<file path="src/rtl/data_pack_serializer.sv">
// data_pack_serializer: FIFO-buffered 4-bit pack to LSB-first serial bit stream; DATA_PACK_PARITY_EN adds an even-parity bit per pack
module data_pack_serializer #(
  parameter int DEPTH  = 4,
  parameter int PACK_W = 4
) (
  input  logic              clk,
  input  logic              reset,
  input  logic [PACK_W-1:0] pack_in,
  input  logic              pack_valid,
  output logic              pack_ready,
  output logic              bit_out,
  output logic              en_out,
  input  logic              tx_ready,
  output logic              pack_done,
  output logic              busy
);
  localparam int AW = $clog2(DEPTH);
`ifdef DATA_PACK_PARITY_EN
  typedef enum logic [1:0] {IDLE, SHIFT, PAR} state_t;
  logic                par_q;
`else
  typedef enum logic [1:0] {IDLE, SHIFT} state_t;
`endif
  state_t              state_q;
  logic [PACK_W-1:0]   mem_q [DEPTH];
  logic [AW-1:0]       wr_ptr_q, rd_ptr_q;
  logic [AW:0]         level_q, level_d;
  logic [PACK_W-1:0]   shreg_q, head;
  logic [1:0]          bitcnt_q;
  logic                pack_done_q;
  logic                empty, full, push, pop, last_bit, word_end;
  assign empty      = level_q == '0;
  assign full       = level_q == (AW+1)'(DEPTH);
  assign pack_ready = !full;
  assign push       = pack_valid && !full;
  assign head       = mem_q[rd_ptr_q];
  assign last_bit   = state_q == SHIFT && tx_ready && bitcnt_q == 2'd3;
`ifdef DATA_PACK_PARITY_EN
  assign word_end   = state_q == PAR && tx_ready;
  assign bit_out    = state_q == SHIFT ? shreg_q[0] : state_q == PAR ? par_q : 1'b0;
`else
  assign word_end   = last_bit;
  assign bit_out    = state_q == SHIFT ? shreg_q[0] : 1'b0;
`endif
  assign pop        = !empty && (state_q == IDLE || word_end);
  assign en_out     = state_q != IDLE;
  assign pack_done  = pack_done_q;
  assign busy       = !empty || state_q != IDLE;
  // Next FIFO occupancy; a same-cycle push and pop cancel out
  always_comb begin
    level_d = push && !pop ? level_q + 1'b1 : pop && !push ? level_q - 1'b1 : level_q;
  end
  // Pack storage, written only on accepted pushes
  always_ff @(posedge clk) begin
    if (push) mem_q[wr_ptr_q] <= pack_in;
  end
  // FIFO pointers and level; pointers wrap naturally at DEPTH
  always_ff @(posedge clk) begin
    if (reset) begin
      wr_ptr_q <= '0;
      rd_ptr_q <= '0;
      level_q  <= '0;
    end else begin
      wr_ptr_q <= push ? wr_ptr_q + 1'b1 : wr_ptr_q;
      rd_ptr_q <= pop ? rd_ptr_q + 1'b1 : rd_ptr_q;
      level_q  <= level_d;
    end
  end
  // Shifter FSM: load from FIFO, shift on tx_ready, reload back-to-back at pack end
  always_ff @(posedge clk) begin
    if (reset) begin
      state_q     <= IDLE;
      shreg_q     <= '0;
      bitcnt_q    <= '0;
      pack_done_q <= 1'b0;
`ifdef DATA_PACK_PARITY_EN
      par_q       <= 1'b0;
`endif
    end else begin
      pack_done_q <= word_end;
      case (state_q)
        SHIFT: begin
          if (tx_ready) begin
            shreg_q  <= shreg_q >> 1;
            bitcnt_q <= bitcnt_q + 2'd1;
          end
`ifdef DATA_PACK_PARITY_EN
          if (last_bit) state_q <= PAR;
`else
          if (last_bit) state_q <= empty ? IDLE : SHIFT;
`endif
        end
`ifdef DATA_PACK_PARITY_EN
        PAR: if (tx_ready) state_q <= empty ? IDLE : SHIFT;
`endif
        default: state_q <= empty ? IDLE : SHIFT;
      endcase
      if (pop) begin
        shreg_q  <= head;
        bitcnt_q <= '0;
`ifdef DATA_PACK_PARITY_EN
        par_q    <= ^head;
`endif
      end
    end
  end
endmodule
</file>
<file path="config.mk">
export PLATFORM = ihp-sg13g2
export DESIGN_NAME = data_pack_serializer
export DESIGN_NICKNAME = d
export VERILOG_FILES = /design/src/rtl/data_pack_serializer.sv
export SDC_FILE = /design/constraint.sdc
export NUM_CORES = 1
export LEC_CHECK = 0
export BUFFER_PORTS_ARGS = -buffer_cell sg13g2_buf_2
export CORE_ASPECT_RATIO = 1.2
export CORE_MARGIN = 20
export CORE_UTILIZATION = 58
export DETAILED_ROUTE_END_ITERATION = 7
export PLACE_DENSITY = 0.8
export SLEW_MARGIN = 20
export SYNTH_ARGS = -nofsm -noshare
export SYNTH_HDL_FRONTEND = slang
export SYNTH_SLANG_ARGS = --single-unit
export TNS_END_PERCENT = 100
</file>
<file path="constraint.sdc">
create_clock -name clk -period 1.3 [get_ports clk]
set_input_delay 0.195 -clock clk [delete_from_list [all_inputs] [get_ports clk]]
set_output_delay 0.195 -clock clk [all_outputs]
set_load 0.01 [all_outputs]
</file>
# --- Yosys cells after proc, flatten, opt, wreduce, memory -nomap -nowiden ---
# Memory sizes are Yosys's and may differ from the RTL's. A register that Yosys moved wholly into a read port is not among the register bits.
# Index checks and enable logic that the tools add are counted.
word_totals:
  ff_bits: 16
  mem_bits_rw: 16
  output_inout_bits: 5
  word_cells: 51
  memories: 1
classes:
  addsub: 5
  eq_ne: 4
  n_mux: 13
  n_reduce_logical: 21
mem_list:
  columns: ["memory", "words", "word_bits", "read_ports", "rd_clocked_by_memory_dff", "wr", "line_no", "rtl"]
  rows:
  - ["mem_q", 4, 4, 1, 1, 1, "25", "logic [PACK_W-1:0] mem_q [DEPTH];"]
op_table:
  columns: ["op", "n"]
  rows:
  - ["2-to-1 mux 4 bit", 3]
  - ["2-to-1 mux 2 bit", 4]
  - ["nonzero test 2 bit", 4]
  - ["adder 2 x 1 -> 2 bit, second input constant", 3]
  - ["logical AND 1 bit", 6]
  - ["2-to-1 mux 3 bit", 2]
  - ["zero test 1 bit", 4]
  - ["2-to-1 mux 1 bit", 4]
  - ["AND reduction 2 bit", 2]
  - ["adder 3 x 1 -> 3 bit, second input constant", 1]
  - ["equality test 3 bit, second input constant", 1]
  - ["zero test 3 bit", 1]
  - ["subtractor 3 x 1 -> 3 bit, second input constant", 1]
  - ["equality test 2 x 1 -> 1 bit, second input constant", 1]
  - ["equality test 2 bit, second input constant", 1]
  - ["zero test 2 bit", 1]
  - ["logical OR 1 bit", 2]
  - ["inequality test 2 bit, second input constant", 1]
  - ["OR reduction 2 bit", 1]

# --- Logic depth before layout (Yosys ltp) ---
# Gate-level depths: netlist of the first run.
logic_depth:
  ltp_word: 8
  mapped_depth: 6
  ltp_nobuf: 4

# --- Worst setup path after synthesis of the first run ---
# No wires, ideal clock.
synth_timing:
  path_type: "register to register"
  start: "register level_q[0]"
  end: "memory mem_q[0][0]"
  setup_time_ns: 0.122
  arrival_time_ns: 0.795
  slack_ns: 0.384
  path_stages_with_launch: 6
  n_path_buf: 1
  synth_period_minus_slack_ns: 0.916
  path_cell_list: "dfrbpq_1 > buf_16 > or2_2 > o21ai_1 > nor3_2 > mux2_1"
synth_between:
  elab_chain_len: 5
synth_lines:
  columns: ["item", "line_no", "rtl"]
  rows:
  - ["start, declared", "27", "logic [AW:0] level_q, level_d;"]
  - ["start signal, assigned", "66", "level_q <= level_d;"]
  - ["equality test 3 bit", "33", "assign full = level_q == (AW+1)'(DEPTH);"]
  - ["zero test 1 bit", "35", "assign push = pack_valid && !full;"]
  - ["logical AND 1 bit", "35", null]
  - ["2-to-1 mux 1 bit", "55", "if (push) mem_q[wr_ptr_q] <= pack_in;"]
  - ["2-to-1 mux 1 bit (not written as such)", "55", null]
  - ["end, declared", "25", null]
# Every way passes these cells.

# --- Worst setup path in the final report of the first run ---
layout_timing:
  start: "register level_q[0]"
  end: "output busy"
layout_between:
  elab_chain_len: 3
layout_lines:
  columns: ["item", "line_no", "rtl"]
  rows:
  - ["zero test 3 bit", "32", "assign empty = level_q == '0;"]
  - ["zero test 1 bit", "48", "assign busy = !empty || state_q != IDLE;"]
  - ["logical OR 1 bit", "48", null]
  - ["end, declared", "15", "output logic busy"]
# Every way passes these cells.

==> impl_metrics.env, run 1 <==
export IMPL_outcome="completed"
export IMPL_grt_use_total_pct=5.04
export IMPL_clock_sinks=33
export IMPL_syn_avg_cell_area_um2=20.6
export IMPL_area_delta_synth_final_pct=15.7
export IMPL_viasPerCell=5.56
export IMPL_synth_main_ff_cell="dfrbpq_1"
export IMPL_post_route_cells_drive_above_1_share_pct=14.2
export IMPL_yosys_area_top_type="dfrbpq_1"
export IMPL_synthCells=144
export IMPL_timing_hold_ws_ns=0.117
export IMPL_drt_iter0_markers=73
export IMPL_die_w_um=105
export IMPL_cts_root_buf="buf_4"
export IMPL_route_detailed_drc=0
export IMPL_slew_headroom_pct=88.3
export IMPL_clk_pin_slew_ns=0.04
export IMPL_drv_fanout=0
export IMPL_placement_cell_area_mm2=0.00327
export IMPL_netlist_top_cells_area="dfrbpq_1, mux2_1, mux4_1"
export IMPL_cp_start_kind="register"
export IMPL_diodes=0
export IMPL_post_route_period_util_pct=82.3
export IMPL_wire_per_inst_um=19.9
export IMPL_die_area_mm2=0.0125
export IMPL_drt_wl_total_um=4070
export IMPL_ys_warnings_count=1
export IMPL_setup_viol_count_final=0
export IMPL_rows=20
export IMPL_grt_max_degree=9
export IMPL_crit_arrival_ns=0.88
export IMPL_synth_seq_cells=33
export IMPL_finish_utilization_pct=70.2
export IMPL_fin_setup_tns_ns=0
export IMPL_nNetsFinal=207
export IMPL_syn_cell_area_mm2=0.00297
export IMPL_dpl_hpwl_um=3160
export IMPL_irDropWorstVdd_v=0.00388
export IMPL_yosys_top_cells_count="dfrbpq_1, mux2_1, inv_1"
export IMPL_cts_resized=0
export IMPL_worstPathRequired_ns=1.11
export IMPL_cts_hold_buf=0
export IMPL_grt_pass1_wl_um=6530
export IMPL_ant_nets=0
export IMPL_hold_viol=0
export IMPL_vias=1135
export IMPL_tap_cells=0
export IMPL_grt_overflow=0
export IMPL_grt_pass1_vias=1132
export IMPL_pin_count=13
export IMPL_holdCritPathClass="input port to register"
export IMPL_fmax_ghz=0.934
export IMPL_cts_htree_levels=3
export IMPL_synthDominantCellAreaShare_pct=54.4
export IMPL_critical_path_class="register to output pin"
export IMPL_io_buffers=12
export IMPL_drv_cap=0
export IMPL_fp_dieH_um=118
export IMPL_seq_area_frac_synth_pct=54.4
export IMPL_p_per_area_mw_per_mm2=765
export IMPL_finClkSkew_ns=0.00279
export IMPL_finish_instance_area_mm2=0.00344
export IMPL_cts_buffers=9
export IMPL_yosysMostFrequentCell="dfrbpq_1"
export IMPL_first_pass_iters=4
export IMPL_nFillCells=228
export IMPL_cts_setup_buffers=0
export IMPL_synthDistinctLibCells=31
export IMPL_place_gp_congestion=0.471
export IMPL_cts_tree="done"
export IMPL_slew_violations=0
export IMPL_rsz0062_at_grt="false"
export IMPL_initial_core_util_pct=60.7
export IMPL_core_area_mm2=0.00490
export IMPL_tightest_slew_ns=0.293
export IMPL_cp_end_kind="output pin"
export IMPL_p_leak_uw=0.108
export IMPL_min_period_ns=1.07
export IMPL_critPathMaxFanout=6
export IMPL_clk_latency_ns=0.22
export IMPL_antenna_found_initial=0
export IMPL_clk_path_buf_depth=2
metrics by stage:
stage / setup WS [ns] / power (uW) / instances
finish: 0.230 / 2630 / 204
global route: 0.142 / 2740 / 204
CTS: 0.221 / 2650 / 204
detailed placement: 0.244 / 2130 / 188
global placement: 0.243 / 2110 / 188
floorplan: 0.384 / 2050 / 176
final cells by class:
class,instances,area (um^2),area share (%)
clock buffer,9,131,3.80
clock inverter,7,38.1,1.11
inverter,15,81.6,2.37
multi-input combinational,89,1180,34.3
sequential,33,1620,47.0
tie,33,240,6.97
timing repair buffer,18,152,4.43
final timing paths:
check,from,endpoint,slack [ns],cells past startpoint
worst max register to register,level_q[1],mem_q[1][0],0.25,4
worst min register to register,shreg_q[3],shreg_q[3],0.31,2
worst min-delay path,reset,shreg_q[3],0.12,2
worst max-delay path,level_q[0],busy,0.23,3
flip-flops by register name, summed over array words and instances (netlist names), named ones only:
signal     count
pack_done      1
level_q        3
rd_ptr_q       2
shreg_q        4
wr_ptr_q       2
bitcnt_q       2
mem_q         16
state_q        1
power by group:
part / internal [uW] / switching, uW / total (uW)
clock: 269 / 250 / 519
sequential: 1650 / 90.2 / 1740
combinational: 221 / 152 / 373
cell usage in the layout (no fill, tap or decap), types with 2 or more instances in the layout:
cell type / n
xnor2_1: 3
or2_2: 2
mux4_1: 4
nand2_1: 5
and2_1: 2
inv_1: 22
o21ai_1: 7
a21o_1: 2
dfrbpq_1: 33
buf_4: 9
buf_2: 12
nand3_1: 3
buf_1: 6
a21oi_2: 2
tiehi: 33
nor2_1: 8
mux2_1: 20
a22oi_1: 3
a21oi_1: 10
nor3_1: 3
nor2b_1: 4
nor3_2: 2
logic make-up (layout without fill, tap and decap cells):
family                    after synthesis  after routing  synth area share, %
and+or+nand+nor                        37             37                 12.3
muxes                                  24             24                 17.3
other                                   1             33                0.244
buffers and inverters                  21             49                 5.68
DFF                                    33             33                 54.4
xor gates and xnor gates                4              4                 1.95
AOI/OAI and AO/OA                      24             24                 8.12
routing by layer:
metal | vias to the layer above | wire [um] | global-route usage [%]
Metal5 | - | 0 | 0
Metal4 | 0 | 123 | 0.118
Metal3 | 30 | 1640 | 6.95
Metal2 | 492 | 2310 | 14.0
Metal1 | 613 | - | -
worst max-delay path, cell delays in order (launching register included):
cell	delay, ns
dfrbpq_1	0.24
nor4_2	0.26
inv_1	0.07
buf_2	0.09
Power figures use the tool's default switching activity.
==> run 2, diff against run 1 <==
--- a/config.mk
+++ b/config.mk
@@ -5,6 +5,7 @@
 export SDC_FILE = /design/constraint.sdc
 export NUM_CORES = 1
 export LEC_CHECK = 0
+export ABC_AREA = 1
 export BUFFER_PORTS_ARGS = -buffer_cell sg13g2_buf_2
 export CORE_ASPECT_RATIO = 1.2
 export CORE_MARGIN = 20
==> constraint.sdc (replaced) <==
create_clock -name clk -period 1.1 [get_ports clk]
set_input_delay 0.165 -clock clk [delete_from_list [all_inputs] [get_ports clk]]
set_output_delay 0.165 -clock clk [all_outputs]
set_load 0.01 [all_outputs]
==> impl_metrics.env, run 2 <==
export IMPL_outcome="finished with violations"
export IMPL_violations="setup timing"
export IMPL_tap_cells=0
export IMPL_startpoint="level_q[1]"
export IMPL_finClkSkew_ns=0.00148
export IMPL_min_period_ns=1.12
export IMPL_top_regs="mem_q x16, shreg_q x4, level_q x3"
export IMPL_hold_viol=0
export IMPL_cts_root_buf="buf_4"
export IMPL_grt_use_total_pct=5.66
export IMPL_finish_instance_area_mm2=0.00354
export IMPL_seq_area_frac_synth_pct=56.5
export IMPL_timing_rr_start="level_q[1]"
export IMPL_instances_no_fill=251
export IMPL_rr_endpoint="level_q[0]"
export IMPL_rsz0062_at_grt="true"
export IMPL_nNetsFinal=254
export IMPL_ys_warnings_count=1
export IMPL_cp_start_kind="register"
export IMPL_largest_reg_flops=16
export IMPL_r2r_cells=7
export IMPL_ff2ff_setup_slack_ns=-0.02
export IMPL_clk_pin_slew_ns=0.04
export IMPL_netlist_top_cells_area="dfrbpq_1, a21oi_1, nand2_1"
export IMPL_initial_core_util_pct=62.4
export IMPL_slew_headroom_pct=91.3
export IMPL_grt_pass1_wl_um=7510
export IMPL_setup_viol_count_final=2
export IMPL_cts_tree="done"
export IMPL_pin_count=13
export IMPL_holdCritPathClass="input port to register"
export IMPL_synth_main_ff_cell="dfrbpq_1"
export IMPL_p_leak_uw=0.0853
export IMPL_vias=1344
export IMPL_clk_path_buf_depth=2
export IMPL_post_route_period_util_pct=102
export IMPL_setup_ws_ns=-0.0247
export IMPL_p_per_area_mw_per_mm2=1210
export IMPL_regMostFlops="mem_q"
export IMPL_synthDistinctLibCells=25
export IMPL_rows=19
export IMPL_grt_overflow=0
export IMPL_core_area_mm2=0.00458
export IMPL_first_pass_iters=4
export IMPL_clk_latency_ns=0.21
export IMPL_die_area_mm2=0.0122
export IMPL_fmax_ghz=0.889
export IMPL_final_cell_mix="tiehi, dfrbpq_1, inv_1"
export IMPL_die_w_um=104
export IMPL_drt_iter0_markers=92
export IMPL_worstPathRequired_ns=1.18
export IMPL_drt_wl_total_um=4710
export IMPL_post_route_cells_drive_above_1_share_pct=19.1
export IMPL_clock_sinks=33
export IMPL_area_delta_synth_final_pct=23.7
export IMPL_synthCells=178
export IMPL_final_common_cell="tiehi"
export IMPL_synthDominantCellAreaShare_pct=56.5
export IMPL_viasPerCell=5.35
export IMPL_cts_buffers=9
export IMPL_fp_dieH_um=117
export IMPL_yosys_top_cells_count="dfrbpq_1, nand2_1, a21oi_1"
export IMPL_syn_cell_area_mm2=0.00286
export IMPL_antenna_found_initial=0
export IMPL_io_buffers=12
export IMPL_drv_cap=0
export IMPL_slew_violations=0
export IMPL_cts_htree_levels=3
export IMPL_place_gp_congestion=0.477
export IMPL_crit_arrival_ns=1.21
export IMPL_critPathMaxFanout=8
export IMPL_grt_pass1_vias=1300
export IMPL_yosysMostFrequentCell="dfrbpq_1"
export IMPL_irDropWorstVdd_v=0.0125
export IMPL_cp_end_kind="register"
export IMPL_synth_seq_cells=33
export IMPL_diodes=0
export IMPL_route_detailed_drc=0
export IMPL_grt_max_degree=9
export IMPL_wire_per_inst_um=18.7
export IMPL_ant_nets=0
export IMPL_dp_cells=227
export IMPL_syn_avg_cell_area_um2=16.1
export IMPL_critical_path_class="register to register"
export IMPL_endpoint="level_q[0]"
export IMPL_tightest_slew_ns=0.219
export IMPL_yosys_area_top_type="dfrbpq_1"
export IMPL_placement_cell_area_mm2=0.00324
export IMPL_dpl_hpwl_um=3510
export IMPL_drv_fanout=0
==> run 2: changes by cell type after synthesis, sizes merged, moves of 3 or more <==
cell	delta
a22oi	-3
nand2b	+3
nand2	+26
a21oi	+13
mux4	-4
o21ai	+14
inv	+6
a221oi	+3
mux2	-20
nor2	+3
==> run 2: routing by layer <==
layer	vias up	wire length, um	GRT usage (%)
Metal5	-	18	0
Metal4	3	248	0
Metal3	39	1700	7.78
Metal2	580	2740	15.9
Metal1	722	-	-
==> run 2: worst min-delay path by stage <==
stage / start / to / slack, ns / cells after the start
4_1_cts: reset / state_q[0] / 0.11 / 2
6_report: reset / state_q[0] / 0.13 / 2
2_1_floorplan: mem_q[0][3] / mem_q[0][3] / 0.27 / 2
3_3_place_gp: mem_q[1][2] / mem_q[1][2] / 0.28 / 2
3_5_place_dp: mem_q[0][2] / mem_q[0][2] / 0.28 / 2
5_1_grt: reset / state_q[0] / 0.12 / 2
==> run 2: logic make-up after synthesis <==
logic type / count (synthesis) / synth area share (%)
AOI/OAI and AO/OA: 50 / 16.8
other: 1 / 0.254
xor gates and xnor gates: 4 / 2.03
DFF: 33 / 56.5
buffers and inverters: 27 / 6.35
and+or+nand+nor: 63 / 18.1
==> run 2: cell type report <==
class,instances,area (um^2)
sequential,33,1620
fill,194,1050
inverter,21,118
multi-input combinational,117,1100
timing repair buffer,31,294
clock buffer,9,131
clock inverter,7,38.1
tie,33,240
==> run 2: where the power goes <==
| group | switching [uW] | internal [uW] |
|---|---|---|
| clock | 281 | 318 |
| sequential | 188 | 2270 |
| combinational | 702 | 532 |
| total | 1170 | 3120 |
==> run 2: what timing repair did <==
item | in CTS | in global routing
gates resized for setup | 6 | 10
hold buffers | 0 | 0
setup buffers | 2 | 6
endpoints found under the setup margin | 11 | 15
pin swaps | 4 | 9
==> run 2: stage by stage <==
stage	power [uW]	TNS (ns)	worst slack [ns]	utilization (%)	hold WS [ns]
after floorplan	3190	0	0.0393	-	0.266
after global placement	3430	0	0.0410	70.6	0.279
after detailed placement	3500	-0.193	-0.0530	70.6	0.284
after CTS	4160	0	0.000782	75.2	0.115
after global routing	4530	-0.549	-0.101	77.2	0.124
final	4290	-0.0418	-0.0247	77.2	0.131
==> run 2: worst max-delay path: stages, from the launching register on <==
cell and delay, ns:
dfrbpq_1 0.22, inv_2 0.06, nand3_1 0.09, and2_2 0.17, xnor2_1 0.16, buf_2 0.14, o21ai_1 0.07, a21oi_1 0.09
==> run 3, diff against run 2 <==
--- a/config.mk
+++ b/config.mk
@@ -6,7 +6,7 @@
 export NUM_CORES = 1
 export LEC_CHECK = 0
 export ABC_AREA = 1
-export BUFFER_PORTS_ARGS = -buffer_cell sg13g2_buf_2
+export BUFFER_PORTS_ARGS = -buffer_cell sg13g2_buf_4
 export CORE_ASPECT_RATIO = 1.2
 export CORE_MARGIN = 20
 export CORE_UTILIZATION = 58
==> impl_metrics.env, run 3 (same netlist as run 2, synthesis figures left out) <==
export IMPL_hold_end="state_q[0]"
export IMPL_viasPerCell=5.40
export IMPL_fp_dieH_um=117
export IMPL_fmax_ghz=0.918
export IMPL_p_per_area_mw_per_mm2=1190
export IMPL_core_area_mm2=0.00458
export IMPL_pin_count=13
export IMPL_post_route_cells_drive_above_1_share_pct=19.0
export IMPL_grt_pass1_vias=1396
export IMPL_top_regs="mem_q x16, shreg_q x4, level_q x3"
export IMPL_clock_sinks=33
export IMPL_irDropWorstVdd_v=0.0120
export IMPL_rr_endpoint="level_q[2]"
export IMPL_worstHoldPathCells=2
export IMPL_r2r_cells=8
export IMPL_min_period_ns=1.09
export IMPL_cp_end_kind="register"
export IMPL_grt_use_total_pct=5.74
export IMPL_cp_start_kind="register"
export IMPL_grt_max_degree=9
export IMPL_regMostFlops="mem_q"
export IMPL_final_common_cell="tiehi"
export IMPL_die_area_mm2=0.0122
export IMPL_tightest_slew_ns=0.219
export IMPL_ff2ff_setup_slack_ns=0.01
export IMPL_final_cell_mix="tiehi, dfrbpq_1, nand2_1"
export IMPL_place_gp_congestion=0.472
export IMPL_seq_area_mm2=0.00162
export IMPL_largest_reg_flops=16
export IMPL_area_delta_synth_final_pct=26.0
export IMPL_nNetsFinal=256
export IMPL_drt_iter0_markers=64
export IMPL_post_route_period_util_pct=99.1
export IMPL_antenna_found_initial=0
export IMPL_finish_utilization_pct=78.6
export IMPL_drt_wl_total_um=4640
export IMPL_drv_cap=0
export IMPL_hp_start="reset"
export IMPL_io_buffers=12
export IMPL_multi_input_area_mm2=0.00110
export IMPL_die_w_um=104
export IMPL_slew_headroom_pct=91.3
export IMPL_critical_path_class="register to register"
export IMPL_diodes=0
export IMPL_cts_root_buf="buf_4"
export IMPL_initial_core_util_pct=62.4
export IMPL_rsz0062_at_grt="true"
export IMPL_vias=1365
export IMPL_crit_arrival_ns=1.19
export IMPL_clk_latency_ns=0.22
export IMPL_post_place_ws_ns=-0.0213
export IMPL_cts_buffers=9
export IMPL_nFillCells=191
export IMPL_outcome="completed"
export IMPL_dpl_hpwl_um=3510
export IMPL_timing_rr_start="bitcnt_q[1]"
export IMPL_grt_overflow=0
export IMPL_ant_nets=0
export IMPL_p_leak_uw=0.0825
export IMPL_rows=19
export IMPL_clk_path_buf_depth=2
export IMPL_tap_cells=0
export IMPL_setup_viol_count_final=0
export IMPL_finClkSkew_ns=0.00266
export IMPL_grt_pass1_wl_um=7750
export IMPL_hold_viol=0
export IMPL_wire_per_inst_um=18.4
export IMPL_drv_fanout=0
export IMPL_worstPathRequired_ns=1.20
export IMPL_route_detailed_drc=0
export IMPL_first_pass_iters=4
export IMPL_cts_tree="done"
export IMPL_setup_ws_ns=0.0101
export IMPL_holdCritPathClass="input port to register"
export IMPL_slew_violations=0
export IMPL_clk_pin_slew_ns=0.04
export IMPL_critPathMaxFanout=5
export IMPL_cts_htree_levels=3
==> run 3: cell count changes in the layout (fill, tap and decap cells not counted) <==
cell and change:
buf_2 -12, buf_8 -1, nand2_1 +1, inv_1 -1, buf_4 +12, nor2b_1 -1
nor2b_2 +1, buf_1 +3, inv_2 +1, nand2_2 -1
==> run 3: worst max path at each step <==
stage / startpoint / endpoint
floorplan: level_q[0] / level_q[2]
global placement: bitcnt_q[0] / register
detailed placement: level_q[1] / mem_q[1][3]
CTS: level_q[1] / mem_q[1][3]
global route: bitcnt_q[1] / level_q[2]
finish: bitcnt_q[1] / level_q[2]
==> run 3: per-layer routing <==
metal	vias to the layer above	GRT usage [%]	routed length, um
Metal3	32	8.41	1800
Metal2	607	15.4	2700
Metal1	726	-	-
Metal5	-	0	0
Metal4	0	0	138
==> run 3: what timing repair did <==
item / CTS / global route
setup endpoints to repair: 7 / 15
gates resized for setup: 2 / 15
setup buffers: 2 / 6
pin swaps: 1 / 10
hold buffers: 0 / 0
==> run 3: where the power goes <==
part	switching, uW	internal [uW]
Combinational	692	530
Clock	286	318
Sequential	189	2270
==> run 3: final cells by class <==
cell class / count / share of cell area (%)
Timing Repair Buffer: 33 / 9.92
Inverter: 21 / 3.32
Multi-Input combinational cell: 117 / 30.4
Sequential cell: 33 / 45.0
Tie cell: 33 / 6.65
Clock buffer: 9 / 3.63
Clock inverter: 7 / 1.06
==> run 3: stage by stage <==
stage / power (uW) / setup TNS [ns] / area (um^2) / hold WS, ns / std cells
after CTS: 4190 / 0 / 3510 / 0.0919 / 247
after detailed placement: 3550 / -0.0346 / 3320 / 0.281 / 229
after floorplan: 3190 / 0 / 3090 / 0.266 / 210
final: 4280 / 0 / 3600 / 0.102 / 253
after global placement: 3470 / 0 / 3320 / 0.279 / 229
after global routing: 4520 / -0.246 / 3600 / 0.0964 / 253
==> run 3: worst max-delay path, cell delays in order (launching register included) <==
cell and delay [ns]:
dfrbpq_2 0.20, nand2_2 0.06, o21ai_1 0.15, nand2_2 0.14, xnor2_1 0.13, buf_1 0.11
inv_2 0.03, a21oi_2 0.05, nor2b_2 0.10
